`src/rtl/elevator_pkg.sv`:
```
// rtl/elevator_pkg.sv - shared defaults and FSM state encoding for the elevator call scheduler
package elevator_pkg;

   localparam int NUM_FLOORS_DEF = 10;
   localparam int FLOOR_W_DEF    = 4;

   typedef enum logic [1:0] {
      IDLE        = 2'b00,
      SELECT      = 2'b01,
      DISPATCH    = 2'b10,
      WAIT_ARRIVE = 2'b11
   } state_t;

endpackage

```
`src/rtl/scan_next_floor.sv`:
```
// rtl/scan_next_floor.sv - combinational SCAN pick of the next pending floor
module scan_next_floor
   import elevator_pkg::*;
#(
   parameter int NUM_FLOORS = NUM_FLOORS_DEF,
   parameter int FLOOR_W    = FLOOR_W_DEF
) (
   input  logic [NUM_FLOORS-1:0] pending,
   input  logic [FLOOR_W-1:0]    car_floor,
   input  logic                  dir_up,
   output logic                  found,
   output logic [FLOOR_W-1:0]    floor,
   output logic                  new_dir
);

   logic               found_above;
   logic               found_below;
   logic [FLOOR_W-1:0] nearest_above;
   logic [FLOOR_W-1:0] nearest_below;

   // Nearest pending floor strictly above and strictly below the car
   always_comb begin
      found_above   = 1'b0;
      found_below   = 1'b0;
      nearest_above = '0;
      nearest_below = '0;
      // descending walk: the last hit is the lowest floor above the car
      for (int i = NUM_FLOORS - 1; i >= 0; i--) begin
         if (pending[i] && (FLOOR_W'(i) > car_floor)) begin
            found_above   = 1'b1;
            nearest_above = FLOOR_W'(i);
         end
      end
      // ascending walk: the last hit is the highest floor below the car
      for (int i = 0; i < NUM_FLOORS; i++) begin
         if (pending[i] && (FLOOR_W'(i) < car_floor)) begin
            found_below   = 1'b1;
            nearest_below = FLOOR_W'(i);
         end
      end
   end

   // Keep sweeping in the current direction, reverse only when that side is empty
   always_comb begin
      found   = 1'b0;
      floor   = '0;
      new_dir = dir_up;
      if (dir_up) begin
         if (found_above) begin
            found = 1'b1; floor = nearest_above; new_dir = 1'b1;
         end else if (found_below) begin
            found = 1'b1; floor = nearest_below; new_dir = 1'b0;
         end
      end else begin
         if (found_below) begin
            found = 1'b1; floor = nearest_below; new_dir = 1'b0;
         end else if (found_above) begin
            found = 1'b1; floor = nearest_above; new_dir = 1'b1;
         end
      end
   end

endmodule

```
`src/rtl/elevator_call_scheduler.sv`:
```
// rtl/elevator_call_scheduler.sv - SCAN call scheduler; SCHED_TIMEOUT_EN adds an arrival watchdog
module elevator_call_scheduler
   import elevator_pkg::*;
#(
   parameter int NUM_FLOORS     = NUM_FLOORS_DEF,
   parameter int FLOOR_W        = FLOOR_W_DEF,
   parameter int TIMEOUT_CYCLES = 1024
) (
   input  logic                  clk,
   input  logic                  rst_n,
   input  logic [NUM_FLOORS-1:0] call_req,
   input  logic [FLOOR_W-1:0]    car_floor,
   input  logic                  arrived,
   input  logic                  target_ready,
   output logic                  target_valid,
   output logic [FLOOR_W-1:0]    target_floor,
   output logic [NUM_FLOORS-1:0] pending,
   output logic                  dir_up,
   output logic                  busy,
   output logic                  fault
);

   state_t                  state;
   state_t                  state_next;
   logic [NUM_FLOORS-1:0]   car_hot;
   logic [NUM_FLOORS-1:0]   pending_next;
   logic                    sel_found;
   logic [FLOOR_W-1:0]      sel_floor;
   logic                    sel_dir;
   logic                    timeout;

   // One-hot of the car position; a floor number beyond the shaft matches nothing
   always_comb begin
      car_hot = '0;
      for (int i = 0; i < NUM_FLOORS; i++) begin
         car_hot[i] = (car_floor == FLOOR_W'(i));
      end
   end

   // Latch new calls (dropping the car's own floor while idle); arrival clear has priority
   always_comb begin
      pending_next = pending | (call_req & ~((state == IDLE) ? car_hot : '0));
      if (arrived) begin
         pending_next = pending_next & ~car_hot;
      end
   end

   scan_next_floor #(
      .NUM_FLOORS (NUM_FLOORS),
      .FLOOR_W    (FLOOR_W)
   ) u_scan (
      .pending   (pending),
      .car_floor (car_floor),
      .dir_up    (dir_up),
      .found     (sel_found),
      .floor     (sel_floor),
      .new_dir   (sel_dir)
   );

`ifdef SCHED_TIMEOUT_EN
   localparam int CNT_W = $clog2(TIMEOUT_CYCLES + 1);

   logic [CNT_W-1:0] wd_cnt;
   logic             fault_q;

   assign timeout = (wd_cnt == CNT_W'(TIMEOUT_CYCLES - 1));
   assign fault   = fault_q;

   // Watchdog counts cycles spent in WAIT_ARRIVE, restarting from zero on every entry
   always_ff @(posedge clk or negedge rst_n) begin
      if (!rst_n) begin
         wd_cnt <= '0;
      end else if (state != WAIT_ARRIVE) begin
         wd_cnt <= '0;
      end else begin
         wd_cnt <= wd_cnt + 1'b1;
      end
   end

   // Single-cycle fault when the wait gives up without an arrival
   always_ff @(posedge clk or negedge rst_n) begin
      if (!rst_n) begin
         fault_q <= 1'b0;
      end else begin
         fault_q <= (state == WAIT_ARRIVE) && !arrived && timeout;
      end
   end
`else
   logic unused_timeout_cfg;

   assign unused_timeout_cfg = ^TIMEOUT_CYCLES;
   assign timeout            = 1'b0;
   assign fault              = 1'b0;
`endif

   // FSM state register
   always_ff @(posedge clk or negedge rst_n) begin
      if (!rst_n) begin
         state <= IDLE;
      end else begin
         state <= state_next;
      end
   end

   // FSM next-state; an accepted dispatch is only left on arrival or watchdog expiry
   always_comb begin
      state_next = state;
      case (state)
         IDLE:        if (|pending) state_next = SELECT;
         SELECT:      state_next = sel_found ? DISPATCH : IDLE;
         DISPATCH:    if (target_ready) state_next = WAIT_ARRIVE;
         WAIT_ARRIVE: if (arrived || timeout) state_next = SELECT;
         default:     state_next = IDLE;
      endcase
   end

   // Pending calls, plus target and sweep direction captured only in SELECT
   always_ff @(posedge clk or negedge rst_n) begin
      if (!rst_n) begin
         pending      <= '0;
         target_floor <= '0;
         dir_up       <= 1'b1;
      end else begin
         pending <= pending_next;
         if ((state == SELECT) && sel_found) begin
            target_floor <= sel_floor;
            dir_up       <= sel_dir;
         end
      end
   end

   assign target_valid = (state == DISPATCH);
   assign busy         = (state != IDLE);

endmodule

```
`config.mk`:
```
export PLATFORM = ihp-sg13g2
export DESIGN_NAME = elevator_call_scheduler
export DESIGN_NICKNAME = d
export VERILOG_FILES = /design/src/rtl/elevator_pkg.sv /design/src/rtl/scan_next_floor.sv /design/src/rtl/elevator_call_scheduler.sv
export SDC_FILE = /design/constraint.sdc
export NUM_CORES = 1
export LEC_CHECK = 0
export BUFFER_PORTS_ARGS = -buffer_cell sg13g2_buf_2
export CAP_MARGIN = 25
export CORE_MARGIN = 20
export CORE_UTILIZATION = 55
export DETAILED_ROUTE_END_ITERATION = 10
export PLACE_DENSITY_LB_ADDON = 0.12
export SETUP_SLACK_MARGIN = 0.3
export SLEW_MARGIN = 20
export SYNTH_ARGS = -nofsm -noshare
export SYNTH_HDL_FRONTEND = slang
export SYNTH_SLANG_ARGS = --single-unit
```
`constraint.sdc`:
```
create_clock -name clk -period 1.32 [get_ports clk]
set_input_delay 0.066 -clock clk [delete_from_list [all_inputs] [get_ports clk]]
set_output_delay 0.066 -clock clk [all_outputs]
set_load 0.01 [all_outputs]
```
Word-level counts from Yosys, hierarchy flattened
Index checks and enable logic that the tools add are counted.

storage, ports and cells
  flip-flop bits (word level) = 17
  RAM bits = 0
  bits in latches = 0
  logic and storage cells = 126
  input port bits = 18
  ROM bits = 0
  memories = 0
  output and inout bits = 18

operators by class
  muxes and demuxes = 58
  add/sub/neg operators = 0
  divide/modulo/power cells = 0
  reductions and logical operators = 25
  shifts and indexed selects = 0
  bitwise logic cells = 5
  equality and inequality tests = 15
  $lt $le $gt $ge = 19
  multipliers = 0

operator list
  operator              count
  $mux W4               16
  $mux W1               29
  $and A10 B10 Y10      2
  $logic_and A1 B1 Y1   20
  $mux W10              2
  $not A10 Y10          2
  $eq A4 B3 Y1 const B  4
  $gt A3 B4 Y1 const A  4
  $lt A3 B4 Y1 const A  4
  $mux W2               6
  $mux W3               4
  $or A10 B10 Y10       1
  $reduce_or A10 Y1     1
  $eq A4 B2 Y1 const B  2
  $eq A4 B4 Y1 const B  2
  $gt A2 B4 Y1 const A  2
  $gt A4 B4 Y1 const A  2
  $lt A1 B4 Y1 const A  2
  $lt A2 B4 Y1 const A  2
  $lt A4 B4 Y1 const A  2
  $pmux W2 S4           1
  $eq A2 B2 Y1 const B  2
  $eq A4 B1 Y1 const B  1
  $gt A1 B4 Y1 const A  1
  7 further kinds       8

Logic depth before layout (Yosys ltp)
Gate-level depths: netlist of run 1.

  depth in word-level cells = 17
  depth in mapped cells = 9
  mapped depth without buffers = 7

By module
Synthesis of run 1 repeated with hierarchy kept, for this count alone.

unflattened totals
  cell total of the unflattened synthesis = 202
  area, all modules = 2674.0 um^2

modules (own cells, without submodules)
  module                   sequential area each (um^2)  cells an instance  times used  area each (um^2)
  elevator_call_scheduler  832.8                        87                 1           1545.9
  scan_next_floor          0.0                          115                1           1128.2

Least setup slack after synthesis of run 1
OpenSTA, ideal clock, no wires.

  path kind = register to register
  start = register pending[6]
  end = register target_floor[0]
  data arrival time = 1.110 ns
  required time = 1.197 ns
  stages on the path, launching flop included = 8
  setup time = 0.123 ns
  period minus slack after synthesis = 1.232 ns
  slack = 0.088 ns
  path buffers = 0
  path through = dfrbpq_1 -> or2_1 -> a21o_1 -> a221oi_1 -> and3_1 -> a21oi_2 -> nor2b_1 -> a21oi_1

on the way
  longest elaborated chain between the ends = 11
  elaborated cells on any way between the ends = 33
  those cells by class = mux: 30; reduce/logical: 3

RTL lines
  item                      line                            text
  start: declaration        elevator_call_scheduler.sv:17   output logic [NUM_FLOORS-1:0] pending,
  start signal: assignment  elevator_call_scheduler.sv:124  pending <= pending_next;
  $logic_and A1 B1 Y1       scan_next_floor.sv:29           if (pending[i] && (FLOOR_W'(i) > car_floor)) begin
  $mux W1 (6 in a row)      scan_next_floor.sv:29
  $mux W1                   scan_next_floor.sv:57           end else if (found_above) begin
  $mux W1                   scan_next_floor.sv:55           if (found_below) begin
  $mux W1                   scan_next_floor.sv:48           if (dir_up) begin
  $logic_and A1 B1 Y1       elevator_call_scheduler.sv:125  if ((state == SELECT) && sel_found) begin
  end signal: assignment    elevator_call_scheduler.sv:126  target_floor <= sel_floor;
  end: declaration          elevator_call_scheduler.sv:16   output logic [FLOOR_W-1:0] target_floor,

Several ways; a longest one is shown, not always the timed one.
A chain may end at the register's enable or synchronous reset.

Worst setup path after layout of run 1
  start = register pending[7]
  end = register target_floor[0]

on the way
  longest elaborated chain between the ends = 12
  elaborated cells on any way between the ends = 33
  those cells by class = mux: 30; reduce/logical: 3

RTL lines
  item                  line
  $logic_and A1 B1 Y1   scan_next_floor.sv:29
  $mux W1 (7 in a row)  scan_next_floor.sv:29
  $mux W1               scan_next_floor.sv:57
  $mux W1               scan_next_floor.sv:55
  $mux W1               scan_next_floor.sv:48
  $logic_and A1 B1 Y1   elevator_call_scheduler.sv:125

Several ways; a longest one is shown, not always the timed one.

==> results of run 1 <==
-- sequential cells by signal, indices dropped and copies added (netlist names) --
| register | count |
|---|---|
| pending | 10 |
| state | 2 |
| target_floor | 4 |
| dir_up | 1 |
-- per-stage QoR --
| stage | total power, mW | cell area (um^2) | util |
|---|---|---|---|
| after CTS | 1.52 | 3080 | 0.768 |
| after floorplan | 1.11 | 2450 | - |
| after global placement | 1.26 | 2850 | 0.711 |
| after global routing | 1.64 | 3160 | 0.788 |
| final | 1.57 | 3160 | 0.788 |
| after detailed placement | 1.28 | 2850 | 0.711 |
-- synth_stat cells (all sizes together) --
| cell type | number |
|---|---|
| a21o | 7 |
| and3 | 2 |
| buf | 8 |
| a22oi | 8 |
| nor2b | 7 |
| a21oi | 21 |
| nand2 | 16 |
| nand4 | 3 |
| o21ai | 29 |
| and2 | 4 |
| and4 | 1 |
| or2 | 5 |
| dfrbpq | 17 |
| inv | 12 |
| nor2 | 20 |
| nor3 | 4 |
| nand2b | 9 |
| nand3b | 2 |
| tielo | 1 |
| a221oi | 3 |
| mux2 | 3 |
| nand3 | 8 |
| or3 | 1 |
-- path summary, 6_finish.rpt --
kind,from,to,cells past startpoint
min,arrived,pending[5]$_DFF_PN0_,2
max reg2reg,pending[7]$_DFF_PN0_,target_floor[0]$_DFFE_PN0P_,8
max,pending[7]$_DFF_PN0_,target_floor[0]$_DFFE_PN0P_,8
min reg2reg,target_floor[3]$_DFFE_PN0P_,target_floor[3]$_DFFE_PN0P_,1
min in group asynchronous,rst_n,pending[0]$_DFF_PN0_,1
max in group asynchronous,rst_n,pending[1]$_DFF_PN0_,2
-- layer usage --
layer	part of all wire	vias to the layer above
Metal5	0.0043	-
Metal1	-	838
Metal3	0.41	172
Metal4	0.14	14
Metal2	0.45	812
-- cell families after synthesis --
family	after synthesis	synth area share
and+or+nand+nor	82	0.291
muxes	3	0.0222
other	1	0.00296
AOI/OAI and AO/OA	68	0.277
DFF	17	0.340
buffers and inverters	20	0.0667
-- final cells by class --
cell class                      count  area [um^2]
Clock inverter                      3         16.3
Inverter                           12         70.8
Sequential cell                    17          844
Multi-Input combinational cell    153         1490
Clock buffer                        5         45.4
Fill cell                         162          851
Tie cell                            1         7.26
Timing Repair Buffer               80          682
-- power by group through the flow --
stage                     registers (mW)  logic [mW]  clock network (mW)
final                              0.852       0.504               0.215
after global routing               0.856       0.542               0.246
after CTS                          0.847       0.453               0.217
after detailed placement           0.855       0.428                   0
after global placement             0.850       0.415                   0
after floorplan                    0.856       0.250                   0
-- what timing repair did --
item,4_1_cts,5_1_grt
gates resized for setup,11,11
pin swaps,12,5
hold endpoints to repair,0,0
setup buffers,18,3
endpoints found under the setup margin,12,11
==> reports/results.ini, run 1 <==
[critical_path]
path_class = reg -> reg
worstPathRequired_ps = 1390
slowest_delay_ps = 210
worst-path-max-fanout = 6
arrival_ps = 1440
rrSetupSlack_ps = -60
worst_path_max_delay_cell = dfrbpq_2
critPathLaunchType = flop
path_common_cell = a21oi_2
critical_path.top_delay_family = compound AO/OA/AOI/OAI gates
path_cells = or2_1 -> a21o_1 -> a221oi_1 -> buf_1 -> and3_2 -> a21oi_2 -> nor2b_2 -> a21oi_2
cp_num_buf_inv = 1
cp-end-kind = flop

[drt]
wl_metal2_mm = 3.32
avgRoutedWirePerCell_um = 27.2
detail-route-antenna-nets = 0
wl_metal4_mm = 1.00
via_per_inst = 6.77
vias = 1836
drt_wl_total_mm = 7.37
first_iter_violations = 277
drc_errors = 0
wl_metal3_mm = 3.01
dr.pass1.iters = 5

[final_layout]
final_layout_size_suffix_gt1_frac = 0.244
nNetsFinal = 288
final_cell_mix = 43 x buf_2, 40 x buf_1, 29 x o21ai_1
area_growth_syn_to_layout_pct = 28.8
antenna_cells = 0
final_cells = 271
layout_commonest_cell = buf_2

[job]
drv_cap = 0

[floorplanning]
die_h_um = 107
die_x_um = 107
n_tap_cell = 0
ios = 36
die-area_um2 = 11400
num_rows = 16
start_util = 0.611
core_um2 = 4010

[clock_tree]
path_clk_slew_ps = 80
clockRootBuffer = buf_2
hold_buffers = 0
cts_tree = done
cts_inserted_buffers = 5
cts.path.max_buffers = 2
cts-htree-levels = 2
cts_sinks = 17
clkLatencyLatePin_ps = 200

[power]
seq_power_share = 0.542
combPwrFrac = 0.321
leakage_nw = 77.5
power.switching_mw = 0.463
swShare = 0.295
p_int_mw = 1.11
peakVddDrop_mv = 4.45
pwr-share-clk = 0.137
p_per_area_nw_per_um2 = 498

[outcome]
violations = negative setup slack
outcome = finished, violations left

[logic_synthesis]
synthesis.nets = 209
syn_area_per_cell_um2 = 12.8
yosys.area.top_type_share = 0.340
yosysSeqAreaShare = 0.340
ys_warn_count = 1
synth_area_leaders = dfrbpq_1 34%, o21ai_1 11%, a21oi_1 7.4%
syn-cell-area_um2 = 2450
ys_ff_latch = 17
synth_top_area_cell = dfrbpq_1
synth_cells = 191
synth_cell_types = 27

[global_route]
metal2_usage = 0.235
grt.busiest_layer = Metal2
antenna_found_initial = 0
grt_overflow = 0
grt_pass1_vias = 1710
grtUsagemetal3 = 0.127
grt_pass1_wl_mm = 10.9
grtUsagemetal4 = 0.00784
grt_max_degree = 9
grt_usage = 0.0888

[place]
dp_hpwl_mm = 5.01
dpl_worst_slack_ps = -22.8
dp.cells = 242
gp_congestion = 0.526
port-buffer-count = 34

[timing]
fin_hold_ws_ps = 28.6
drv_fanout = 0
report.final.setup_viol = 5
rsz0062_at_grt = yes
worst_slack_ps = -55.3
fin_skew_ps = 21.7
max-slew-margin-rel = 0.892
finalSetupTns_ps = -219
finalMaxSlewViolations = 0
min_period_ps = 1380
fmax_ghz = 0.727
tightest_slew_ps = 272
period_share = 1.04
hold_viol_final = 0

[min_path]
min_path_type = in -> reg

(Power assumes the default switching activity.)
==> inputs of run 2 (changes only) <==
CORE_UTILIZATION = 59   (was 55)
REMOVE_ABC_BUFFERS = 1   (was unset)
clock period = 1.61 ns   (was 1.32 ns; I/O delays follow)
==> reports/results.ini, run 2 (synthesis gave the netlist of run 1 again) <==
[outcome]
outcome = finished, final reports clean

[min_path]
whs_path_depth = 2
min_path_type = in -> reg
hold_path_startpoint = arrived
min_to = pending[5]$_DFF_PN0_

[final_layout]
fin_area_um2 = 2900
regMostFlops = pending
layout_commonest_cell = buf_2
final_layout_size_suffix_gt1_frac = 0.220
final_cell_mix = 43 x buf_2, 29 x o21ai_1, 19 x a21oi_1
top_regs = pending x10, target_floor x4, state x2
area_growth_syn_to_layout_pct = 18.4
largest_reg_flops = 10
nNetsFinal = 262
antenna_cells = 0

[floorplanning]
num_rows = 16
die-area_um2 = 10900
start_util = 0.634
die_x_um = 104
ios = 36
n_tap_cell = 0
core_um2 = 3860
die_h_um = 104

[critical_path]
rrSetupSlack_ps = 300
worstPathRequired_ps = 1690
r2r-start = pending[7]$_DFF_PN0_
reg2regPathDepth = 7
worst-path-max-fanout = 6
cp-end-kind = flop
r2r-end = state[1]$_DFFE_PN0P_
path_class = reg -> reg
arrival_ps = 1390
critPathLaunchType = flop

[clock_tree]
cts-htree-levels = 2
cts_inserted_buffers = 5
cts.path.max_buffers = 2
path_clk_slew_ps = 60
clkLatencyLatePin_ps = 190
cts_tree = done
cts_sinks = 17
clockRootBuffer = buf_2

[global_route]
grt_max_degree = 9
grt_usage = 0.0769
grt_overflow = 0
grt.busiest_layer = Metal2
grtUsagemetal3 = 0.123
grtUsagemetal4 = 0.00407
metal2_usage = 0.191
grt_pass1_vias = 1515
grt_pass1_wl_mm = 9.19
antenna_found_initial = 0

[power]
peakVddDrop_mv = 3.25
swShare = 0.269
p_int_mw = 0.885
seq_power_share = 0.571
p_total_mw = 1.21
pwr-share-clk = 0.136
power.switching_mw = 0.326
leakage_nw = 75.7
combPwrFrac = 0.293
p_per_area_nw_per_um2 = 418

[timing]
report.final.setup_viol = 0
hold_viol_final = 0
fin_skew_ps = 4.75
period_share = 0.812
rsz0062_at_grt = yes
finalMaxSlewViolations = 0
max-slew-margin-rel = 0.888
finalSetupTns_ps = 0
fmax_ghz = 0.765
min_period_ps = 1310
drv_fanout = 0
tightest_slew_ps = 280

[drt]
detail-route-antenna-nets = 0
dr.pass1.iters = 4
via_per_inst = 6.52
vias = 1598
avgRoutedWirePerCell_um = 23.6
first_iter_violations = 198
drt_wl_total_mm = 5.79
drc_errors = 0

[place]
port-buffer-count = 34
gp_congestion = 0.522
postPlaceCellArea_um2 = 2750
dp_hpwl_mm = 4.42

[job]
drv_cap = 0

[run 2: cell count changes in the layout (fill, tap and decap cells not counted), sizes merged]
cell,before,now
buf,85,59
[run 2: critical path, cell delays in order, from the launching register on]
cell and delay, ps:
dfrbpq_2 200, or2_1 110, a21o_1 130, a221oi_1 230, and3_1 200, a21oi_2 120, buf_1 100, a21o_1 100
[run 2: power by group through the flow]
stage / Sequential (mW) / Clock [mW] / Combinational [mW]
floorplan: 0.702 / 0 / 0.188
global placement: 0.698 / 0 / 0.328
CTS: 0.692 / 0.170 / 0.341
finish: 0.692 / 0.165 / 0.355
detailed placement: 0.700 / 0 / 0.337
global route: 0.701 / 0.185 / 0.391
[run 2: worst max path at each step]
stage	from	endpoint	slack (ps)
5_1_grt	pending[7]$_DFF_PN0_	state[1]$_DFFE_PN0P_	230
3_3_place_gp	pending[6]$_DFF_PN0_	target_floor[0]$_DFFE_PN0P_	270
3_5_place_dp	pending[7]$_DFF_PN0_	target_floor[0]$_DFFE_PN0P_	220
2_1_floorplan	pending[6]$_DFF_PN0_	target_floor[0]$_DFFE_PN0P_	380
4_1_cts	pending[7]$_DFF_PN0_	target_floor[0]$_DFFE_PN0P_	310
6_report	pending[7]$_DFF_PN0_	state[1]$_DFFE_PN0P_	300
[run 2: layout make-up]
cell class,instances,area (um^2)
repair buffers,54,461
fillers,191,962
multi-input cells,153,1470
clock inverters,3,16.3
flip-flops and latches,17,838
inverters,12,65.3
tie cells,1,7.26
clock buffers,5,45.4
[run 2: stage by stage]
| step | cells | worst slack, ps | hold slack [ps] | utilization |
|---|---|---|---|---|
| floorplan | 183 | 378 | 152 | - |
| global placement | 229 | 266 | 241 | 0.712 |
| detailed placement | 229 | 219 | 246 | 0.712 |
| CTS | 240 | 311 | 39.3 | 0.736 |
| global route | 245 | 231 | 28.4 | 0.751 |
| finish | 245 | 302 | 46.4 | 0.751 |
[run 2: layer usage]
layer   routed length, um  share of wire
Metal5                  8         0.0014
Metal4                407          0.070
Metal3               2700           0.47
Metal2               2670           0.46
[run 2: what timing repair did]
action | in CTS | in global routing
hold buffers | 0 | 0
resized for setup | 2 | 6
pin swaps | 3 | 9
setup buffers | 3 | 5
gates cloned | 0 | 0
endpoints found under the setup margin | 5 | 5
==> inputs of run 3 (changes only) <==
CORE_UTILIZATION = 55   (was 59)
clock period = 1.3 ns   (was 1.61 ns; I/O delays follow)
==> reports/results.ini, run 3 (synthesis gave the netlist of run 1 again) <==
[clock_tree]
cts.path.max_buffers = 2
cts_tree = done
clockRootBuffer = buf_2
cts_inserted_buffers = 5
cts_sinks = 17
clkLatencyLatePin_ps = 190
cts-htree-levels = 2
path_clk_slew_ps = 60

[min_path]
min_path_type = in -> async

[drt]
wl_metal3_mm = 2.88
avgRoutedWirePerCell_um = 23.8
drc_errors = 0
via_per_inst = 6.31
vias = 1755
highest_layer = Metal4
wl_metal4_um = 725
first_iter_violations = 255
wl_metal2_mm = 3.01
detail-route-antenna-nets = 0
drt_wl_total_mm = 6.61
dr.pass1.iters = 4

[critical_path]
cp-end-kind = flop
arrival_ps = 1320
path_cells = or2_1 -> a21o_1 -> a221oi_1 -> buf_1 -> nand3_1 -> a21o_1 -> a22oi_1 -> mux2_1
r2r-end = target_floor[1]$_DFFE_PN0P_
endpoint = target_floor[1]$_DFFE_PN0P_
rrSetupSlack_ps = 50
slowest_delay_ps = 200
crit_start = pending[6]$_DFF_PN0_
worst-path-max-fanout = 2
worstPathRequired_ps = 1370
critPathLaunchType = flop
reg2regPathDepth = 8
worst_path_max_delay_cell = dfrbpq_2
r2r-start = pending[6]$_DFF_PN0_
path_common_cell = a21o_1
path_class = reg -> reg

[timing]
max-slew-margin-rel = 0.907
report.final.setup_viol = 0
fin_skew_ps = 10.2
drv_fanout = 0
tightest_slew_ps = 233
finalMaxSlewViolations = 0
period_share = 0.962
worst_slack_ps = 49.5
hold_viol_final = 0
fmax_ghz = 0.800
rsz0062_at_grt = yes
min_period_ps = 1250

[final_layout]
nNetsFinal = 295
final_cells = 278
regMostFlops = pending
area_growth_syn_to_layout_pct = 32.1
largest_reg_flops = 10
antenna_cells = 0
final_layout_size_suffix_gt1_frac = 0.241
top_regs = pending x10, target_floor x4, state x2
layout_commonest_cell = buf_1
fin_area_um2 = 3240
final_core_util = 0.808
final_cell_mix = 45 x buf_1, 42 x buf_2, 29 x o21ai_1

[place]
dpl_worst_slack_ps = -21.2
dp_hpwl_mm = 4.84
gp_congestion = 0.520
postPlaceCellArea_um2 = 2890
port-buffer-count = 34
dp.cells = 244

[outcome]
outcome = finished, final reports clean

[floorplanning]
die_h_um = 107
die_x_um = 107
num_rows = 16
start_util = 0.611
core_um2 = 4010
die-area_um2 = 11400
n_tap_cell = 0
ios = 36

[power]
peakVddDrop_mv = 4.11
pwr-share-clk = 0.132
leakage_nw = 69.6
power.switching_mw = 0.446
combPwrFrac = 0.324
seq_power_share = 0.544
p_int_mw = 1.14
p_per_area_nw_per_um2 = 489
swShare = 0.282
p_total_mw = 1.58

[global_route]
grt_max_degree = 9
grt_usage = 0.0817
grt_pass1_vias = 1635
grt_overflow = 0
grt_pass1_wl_mm = 10.0
antenna_found_initial = 0

[job]
drv_cap = 0

==> run 3: cell count changes in the layout (fill, tap and decap cells not counted), sizes merged <==
cell | before | now
buf | 59 | 92
==> run 3: worst min-delay path by stage <==
stage / endpoint / slack [ps] / cells after the start / from
final: pending[0]$_DFF_PN0_ / 40 / 1 / rst_n
after global routing: pending[0]$_DFF_PN0_ / 10 / 1 / rst_n
after CTS: pending[0]$_DFF_PN0_ / 30 / 1 / rst_n
after detailed placement: pending[0]$_DFF_PN0_ / 240 / 1 / rst_n
after global placement: pending[5]$_DFF_PN0_ / 230 / 2 / arrived
after floorplan: pending[5]$_DFF_PN0_ / 140 / 1 / arrived
==> run 3: metal layers <==
layer | up-vias | track usage
Metal1 | 856 | -
Metal2 | 774 | 0.205
Metal3 | 125 | 0.123
Metal4 | 0 | 0.00958
Metal5 | - | 0
==> run 3: final cells by class <==
type / count / area, um^2
Fill cell: 175 / 769
Multi-Input combinational cell: 153 / 1490
Tie cell: 1 / 7.26
Clock inverter: 3 / 16.3
Sequential cell: 17 / 844
Timing Repair Buffer: 87 / 771
Clock buffer: 5 / 45.4
Inverter: 12 / 67.1
==> run 3: per-stage QoR <==
stage	setup TNS, ps	hold slack [ps]
2_1_floorplan	0	137
3_3_place_gp	0	227
3_5_place_dp	-21.2	240
4_1_cts	0	30.4
5_1_grt	-32.7	13.9
6_report	0	38.5
==> run 3: power groups by stage <==
stage	sequential (mW)	combinational, mW	clock [mW]
floorplan	0.869	0.233	0
global placement	0.862	0.425	0
detailed placement	0.866	0.439	0
CTS	0.861	0.457	0.215
global route	0.872	0.553	0.237
finish	0.861	0.512	0.209
==> run 3: critical path: cells and delay by family (launching register included) <==
| family | cells | cell delay, ps |
|---|---|---|
| mux | 1 | 110 |
| compound gates | 4 | 510 |
| simple gates | 2 | 190 |
| buf+inv | 1 | 120 |
| flops | 1 | 200 |
==> run 3: what timing repair did <==
item                                    4_1_cts  5_1_grt
gates resized for setup                      13        6
endpoints found under the setup margin       13       10
pin swaps                                    11       13
setup buffers                                14       12
endpoints found under the hold margin         0        0
hold buffers                                  0        0
